**src/rtl/fifo_wr_arbiter_pkg.sv**
```systemverilog
`default_nettype none
// ============================================================================
//  Module   : fifo_arb_pkg
//  Brief    : Shared types and width helpers for the FIFO write-port arbiter.
//  Revision : 1.0 - initial release
// ============================================================================
package fifo_arb_pkg;

    // Arbiter control states: waiting for a request, or owning the FIFO port.
    typedef enum logic {
        ARB_IDLE  = 1'b0,
        ARB_BURST = 1'b1
    } arb_state_e;

    // Default configuration values.
    localparam int c_DEF_NUM_REQ   = 4;
    localparam int c_DEF_DATA_W    = 8;
    localparam int c_DEF_MAX_BURST = 8;

    // Index width for a requester count (never narrower than one bit).
    function automatic int f_id_w(input int num_req);
        return (num_req > 1) ? $clog2(num_req) : 1;
    endfunction

    // Beat counter width: must be able to hold MAX_BURST itself.
    function automatic int f_cnt_w(input int max_burst);
        return (max_burst > 0) ? $clog2(max_burst + 1) : 1;
    endfunction

    // Width helpers for the default configuration.
    localparam int c_DEF_ID_W  = f_id_w(c_DEF_NUM_REQ);
    localparam int c_DEF_CNT_W = f_cnt_w(c_DEF_MAX_BURST);

endpackage
`default_nettype wire

```
**src/rtl/fifo_wr_arbiter_rr_picker.sv**
```systemverilog
`default_nettype none
// ============================================================================
//  Module   : rr_picker
//  Brief    : Combinational rotate-priority encoder. Returns the first set
//             request bit scanning i_ptr, i_ptr+1, ... modulo NUM_REQ.
//  Revision : 1.0 - initial release
// ============================================================================
module rr_picker
    import fifo_arb_pkg::*;
#(
    parameter int NUM_REQ = c_DEF_NUM_REQ,
    parameter int ID_W    = f_id_w(NUM_REQ)
)(
    input  logic [NUM_REQ-1:0] i_req,
    input  logic [ID_W-1:0]    i_ptr,
    output logic               o_any,
    output logic [ID_W-1:0]    o_winner
);

    logic [ID_W:0]   w_sum;
    logic [ID_W-1:0] w_idx;

    // Scan from the farthest offset down to offset 0 so the closest set bit
    // to the pointer is the last one written and therefore wins.
    always_comb begin
        o_any    = 1'b0;
        o_winner = '0;
        w_sum    = '0;
        w_idx    = '0;
        for (int i = NUM_REQ - 1; i >= 0; i--) begin
            w_sum = {1'b0, i_ptr} + (ID_W + 1)'(i);
            if (w_sum >= (ID_W + 1)'(NUM_REQ)) begin
                w_sum = w_sum - (ID_W + 1)'(NUM_REQ);
            end
            w_idx = w_sum[ID_W-1:0];
            if (i_req[w_idx]) begin
                o_any    = 1'b1;
                o_winner = w_idx;
            end
        end
    end

endmodule
`default_nettype wire

```
**src/rtl/fifo_wr_arbiter.sv**
```systemverilog
`default_nettype none
// ============================================================================
//  Module   : fifo_wr_arbiter
//  Brief    : Packet-locked round-robin arbiter sharing one FIFO write port
//             among NUM_REQ requesters, with burst-length limiting and
//             backpressure steered to the current owner only.
//  Revision : 1.0 - initial release
// ============================================================================
module fifo_wr_arbiter
    import fifo_arb_pkg::*;
#(
    parameter int NUM_REQ   = c_DEF_NUM_REQ,
    parameter int DATA_W    = c_DEF_DATA_W,
    parameter int MAX_BURST = c_DEF_MAX_BURST
)(
    input  logic                      clk,
    input  logic                      rst,
    input  logic [NUM_REQ-1:0]        req_valid,
    input  logic [NUM_REQ*DATA_W-1:0] req_data,
    input  logic [NUM_REQ-1:0]        req_last,
    output logic [NUM_REQ-1:0]        req_ready,
    output logic                      fifo_wr_en,
    output logic [DATA_W-1:0]         fifo_wr_data,
    input  logic                      fifo_full,
    output logic                      grant_active,
    output logic [$clog2(NUM_REQ)-1:0] grant_id,
    output logic                      burst_trunc
);

    localparam int c_ID_W  = f_id_w(NUM_REQ);
    localparam int c_CNT_W = f_cnt_w(MAX_BURST);

    arb_state_e          r_state;
    arb_state_e          w_state_nxt;
    logic [c_ID_W-1:0]   r_rr_ptr;
    logic [c_ID_W-1:0]   w_rr_ptr_nxt;
    logic [c_ID_W-1:0]   r_grant_id;
    logic [c_ID_W-1:0]   w_grant_id_nxt;
    logic [c_CNT_W-1:0]  r_beat_cnt;
    logic [c_CNT_W-1:0]  w_beat_cnt_nxt;
    logic                r_grant_active;
    logic                w_grant_active_nxt;
    logic                r_burst_trunc;
    logic                w_burst_trunc_nxt;

    logic                w_any_req;
    logic [c_ID_W-1:0]   w_winner;
    logic                w_in_burst;
    logic                w_sel_valid;
    logic                w_sel_last;
    logic [DATA_W-1:0]   w_sel_data;
    logic                w_xfer;
    logic                w_at_limit;
    logic                w_end;
    logic [c_ID_W-1:0]   w_after_owner;

    rr_picker #(
        .NUM_REQ (NUM_REQ),
        .ID_W    (c_ID_W)
    ) u_rr_picker (
        .i_req    (req_valid),
        .i_ptr    (r_rr_ptr),
        .o_any    (w_any_req),
        .o_winner (w_winner)
    );

    // Select the owner's beat and decide whether it transfers this cycle.
    always_comb begin
        w_in_burst    = (r_state == ARB_BURST);
        w_sel_valid   = req_valid[r_grant_id];
        w_sel_last    = req_last[r_grant_id];
        w_sel_data    = req_data[int'(r_grant_id)*DATA_W +: DATA_W];
        w_xfer        = w_in_burst && w_sel_valid && !fifo_full;
        w_at_limit    = (r_beat_cnt == c_CNT_W'(MAX_BURST - 1));
        w_end         = w_xfer && (w_sel_last || w_at_limit);
        w_after_owner = (r_grant_id == c_ID_W'(NUM_REQ - 1)) ? '0
                                                              : r_grant_id + 1'b1;
    end

    // Beat handshake and FIFO write path; only the owner ever sees ready.
    always_comb begin
        req_ready    = '0;
        if (w_in_burst && !fifo_full) begin
            req_ready[r_grant_id] = 1'b1;
        end
        fifo_wr_en   = w_xfer;
        fifo_wr_data = w_xfer ? w_sel_data : '0;
    end

    // Next-state logic: grant in IDLE, count beats and release in BURST.
    always_comb begin
        w_state_nxt        = r_state;
        w_rr_ptr_nxt       = r_rr_ptr;
        w_grant_id_nxt     = r_grant_id;
        w_beat_cnt_nxt     = r_beat_cnt;
        w_grant_active_nxt = r_grant_active;
        w_burst_trunc_nxt  = 1'b0;
        case (r_state)
            ARB_IDLE: begin
                if (w_any_req) begin
                    w_state_nxt        = ARB_BURST;
                    w_grant_id_nxt     = w_winner;
                    w_grant_active_nxt = 1'b1;
                    w_beat_cnt_nxt     = '0;
                end
            end
            ARB_BURST: begin
                if (w_xfer) begin
                    w_beat_cnt_nxt = r_beat_cnt + 1'b1;
                end
                if (w_end) begin
                    w_state_nxt        = ARB_IDLE;
                    w_grant_active_nxt = 1'b0;
                    w_rr_ptr_nxt       = w_after_owner;
                    // A limit hit that coincides with req_last is a normal end.
                    w_burst_trunc_nxt  = !w_sel_last;
                end
            end
            default: begin
                w_state_nxt        = ARB_IDLE;
                w_grant_active_nxt = 1'b0;
            end
        endcase
    end

    // State register with synchronous reset; a reset abandons any burst.
    always_ff @(posedge clk) begin
        if (rst) begin
            r_state        <= ARB_IDLE;
            r_rr_ptr       <= '0;
            r_grant_id     <= '0;
            r_beat_cnt     <= '0;
            r_grant_active <= 1'b0;
            r_burst_trunc  <= 1'b0;
        end else begin
            r_state        <= w_state_nxt;
            r_rr_ptr       <= w_rr_ptr_nxt;
            r_grant_id     <= w_grant_id_nxt;
            r_beat_cnt     <= w_beat_cnt_nxt;
            r_grant_active <= w_grant_active_nxt;
            r_burst_trunc  <= w_burst_trunc_nxt;
        end
    end

    // Registered status outputs.
    always_comb begin
        grant_active = r_grant_active;
        grant_id     = r_grant_id;
        burst_trunc  = r_burst_trunc;
    end

endmodule
`default_nettype wire

```
**config.mk**
```make
export PLATFORM = asap7
export DESIGN_NAME = fifo_wr_arbiter
export DESIGN_NICKNAME = d
export VERILOG_FILES = /design/src/rtl/fifo_wr_arbiter_pkg.sv /design/src/rtl/fifo_wr_arbiter_rr_picker.sv /design/src/rtl/fifo_wr_arbiter.sv
export SDC_FILE = /design/constraint.sdc
export NUM_CORES = 1
export LEC_CHECK = 0
export ABC_AREA = 1
export BUFFER_PORTS_ARGS = -buffer_cell BUFx2_ASAP7_75t_R
export CORE_AREA = 1 1 9.7 9.9
export CORNER = TC
export CTS_CLUSTER_DIAMETER = 20
export DETAILED_ROUTE_END_ITERATION = 10
export DIE_AREA = 0 0 10.7 10.9
export PLACE_DENSITY_LB_ADDON = 0.1
export SYNTH_ARGS = -nofsm -noshare
export SYNTH_HDL_FRONTEND = slang
export SYNTH_HIERARCHICAL = 1
export SYNTH_MINIMUM_KEEP_SIZE = 0
export SYNTH_SLANG_ARGS = --single-unit
```
**constraint.sdc**
```tcl
# times in ps, capacitances in fF
create_clock -name clk -period 405 [get_ports clk]
set_input_delay 40.5 -clock clk [delete_from_list [all_inputs] [get_ports clk]]
set_output_delay 40.5 -clock clk [all_outputs]
set_load 2 [all_outputs]
```
==> load_flow_metrics.sql <==
INSERT INTO impl_metrics (metric_group, metric, value, unit) VALUES
('run_status', 'outcome', 'finished, final reports clean', ''),
('final_layout', 'mostFrequentLayoutCell', 'BUFx2_ASAP7_75t_R', ''),
('critical_path', 'worstRegToRegCells', '8', ''),
('clocking', 'clockRootBuffer', 'BUFx2_ASAP7_75t_R', ''),
('die', 'boundaryPins', '60', ''),
('run', 'total_of_max_cap_violations', '0', ''),
('critical_path', 'path_buf_inv', '2', ''),
('clocking', 'tritoncts.num_buffers', '3', ''),
('clocking', 'tritoncts_num_sinks', '11', ''),
('critical_path', 'cp-startpoint', 'grant_id[0]', ''),
('synth', 'syn-num-nets', '227', ''),
('synth', 'syn_inst', '184', ''),
('clocking', 'latest_clock_arrival_within_the_worst_skew_pair', '41', 'ps'),
('sta', 'timing.final.hold_violations', '0', ''),
('sta', 'timing.final.ws_setup', '54.9', 'ps'),
('critical_path', 'critPathKind', 'flop to output port', ''),
('routing', 'postRouteAntennaNets', '0', ''),
('clocking', 'clkTransAtPathRegs', '23', 'ps'),
('sta', 'timing.final.crit_share', '0.864', ''),
('placement', 'dpl_worst_slack', '60.7', 'ps'),
('sta', 'finalHoldWorstSlack', '24.2', 'ps'),
('die', 'num_rows', '32', ''),
('sta', 'clock.fmax', '2860', 'MHz'),
('hold_path', 'worstHoldStart', 'rst', ''),
('final_layout', 'most-common-layout-cells', 'BUFx2_ASAP7_75t_R (63), INVx1_ASAP7_75t_R (26), NAND2x1_ASAP7_75t_R (20), OAI21x1_ASAP7_75t_R (17), AO22x1_ASAP7_75t_R (16)', ''),
('routing', 'firstDrtPassIters', '2', ''),
('sta', 'worst_slew_margin_rel', '0.592', ''),
('synth', 'ys_types', '32', ''),
('critical_path', 'timing.rr.start', 'r_rr_ptr[0]', ''),
('placement', 'globalplace.congestion', '0.502', ''),
('clocking', 'post-cts-setup-buffer-count', '0', ''),
('final_layout', 'n_fill_cell', '430', ''),
('clocking', 'htree_num_levels', '1', ''),
('final_layout', 'antenna_cells', '0', ''),
('die', 'die_h', '10.9', 'microns'),
('die', 'initial_standard_cell_utilization_of_the_core', '0.287', ''),
('synth', 'ys_seq_elements', '11', ''),
('critical_path', 'slowest_stage', 'DFFHQNx1_ASAP7_75t_R', ''),
('sta', 'totalNegativeSetupSlack', '0', 'ps'),
('sta', 'timing_max_transition_violations_final', '0', ''),
('synth', 'netlist.area_leader.share', '0.150', ''),
('critical_path', 'timing.critical_path.cells', 'NAND2x2 -> INVx1 -> OAI21x1 -> AOI21x1 -> OA21x2 -> BUFx2', ''),
('die', 'placeableCoreArea', '74.6', 'sq um'),
('synth', 'ys_warn_count', '33', ''),
('routing', 'detail_route.iter0.violations', '46', ''),
('placement', 'detailedPlacementHpwl', '412', 'microns'),
('sta', 'fin_skew', '2.25', 'ps'),
('synth', 'synth.cell_area', '21.4', 'sq um'),
('critical_path', 'timing.critical_path.max_delay_family', 'flip-flops', ''),
('clocking', 'ctsResizeCount', '0', ''),
('hold_path', 'hold_path.class', 'input pin to flop', ''),
('routing', 'drcViolationCount', '0', ''),
('power_and_ir_drop', 'ir_drop', '963', 'uV'),
('die', 'die_width', '10.7', 'microns'),
('critical_path', 'crit_path_max_incr_delay', '109', 'ps'),
('sta', 'tightestPinTransition', '131', 'ps'),
('sta', 'setup_repair_after_global_routing_missed_its_margin', 'false', ''),
('routing', 'via_count', '1681', ''),
('power_and_ir_drop', 'total_leakage_power', '22.1', 'nW'),
('synth', 'synth-seq-area-share', '0.150', ''),
('critical_path', 'required', '365', 'ps'),
('clocking', 'clockBufferDepth', '2', ''),
('critical_path', 'start_kind', 'flop', ''),
('routing', 'vias_per_cell', '5.51', ''),
('critical_path', 'worstPathArrival', '310', 'ps'),
('clocking', 'cts_hold_buffers', '0', ''),
('global_routing', 'first_global_vias', '1745', ''),
('clocking', 'cts_tree', 'built', ''),
('synth', 'library_cell_with_the_largest_summed_area_after_synthesis', 'DFFHQNx1_ASAP7_75t_R', ''),
('sta', 'period_needed', '350', 'ps'),
('power_and_ir_drop', 'power.density', '4600', 'nW/um^2');
==> worst paths after layout <==
| kind | endpoint | slack (ps) |
|---|---|---|
| setup / recovery | fifo_wr_data[3] | 55 |
| hold / removal | grant_active | 24 |
| setup reg to reg | r_beat_cnt[2] | 60 |
| hold reg to reg | grant_active | 64 |
==> cells by family (layout without fill, tap and decap cells) <==
group                     after synthesis  count (layout)  share of synthesized area
AOI/OAI and AO/OA                      65              65                      0.350
xor gates and xnor gates                1               1                    0.00816
buffers and inverters                  40              97                      0.154
DFF                                    11              11                      0.150
and+or+nand+nor                        67              67                      0.338
==> area by class of cell <==
class	instances	area, sq um	share of cell area
well taps	64	1.87	0.0704
inverters	31	1.65	0.0622
flip-flops and latches	11	3.21	0.121
multi-input cells	133	14.9	0.563
clock buffers	4	0.292	0.0110
repair buffers	62	4.56	0.172
==> worst register-to-register path: cells and delay by family, from the launching register on <==
family	cells	stage delay, ps
AO/OA/AOI/OAI	2	44
buffers and inverters	2	88
flip-flops	1	52
AND/OR/NAND/NOR	4	148
==> sequential cells by signal, summed over array words and instances, names as in the netlist <==
register      cells
burst_trunc       1
grant_active      1
grant_id          2
r_beat_cnt        4
r_rr_ptr          2
r_state           1
==> stage by stage <==
stage               utilization  power (mW)  area (sq um)  cells
floorplan                     -      0.0929          21.4    184
global placement          0.351       0.103          26.2    301
detailed placement        0.351       0.102          26.2    301
CTS                       0.355       0.123          26.5    305
global route              0.355       0.127          26.5    305
finish                    0.355       0.122          26.5    305
==> power by group <==
group          switching, mW  internal, mW
registers            0.00466        0.0344
clock network         0.0118        0.0100
logic                 0.0341        0.0269
==> metal layers <==
metal  global-route usage  up-vias  wire length (microns)
M1                      -      719                      -
M2                  0.111      827                    185
M3                 0.0996       79                    213
M4                 0.0188       56                     28
M5                 0.0318        0                     53
M6                      0        0                      0
M7                      0        -                      0
==> synthesized netlist by cell type, drive strengths merged <==
library cell / number
OAI21: 17
INV: 31
NOR3: 1
AO21: 7
AOI21: 15
NAND3: 6
OR2: 1
BUF: 9
AND3: 2
NAND2: 31
OA211: 2
XNOR2: 1
AO22: 16
OR5: 1
NOR2: 14
DFFHQN: 11
AND2: 11
OA21: 8
Note: power is estimated with default switching activity, not from simulation.
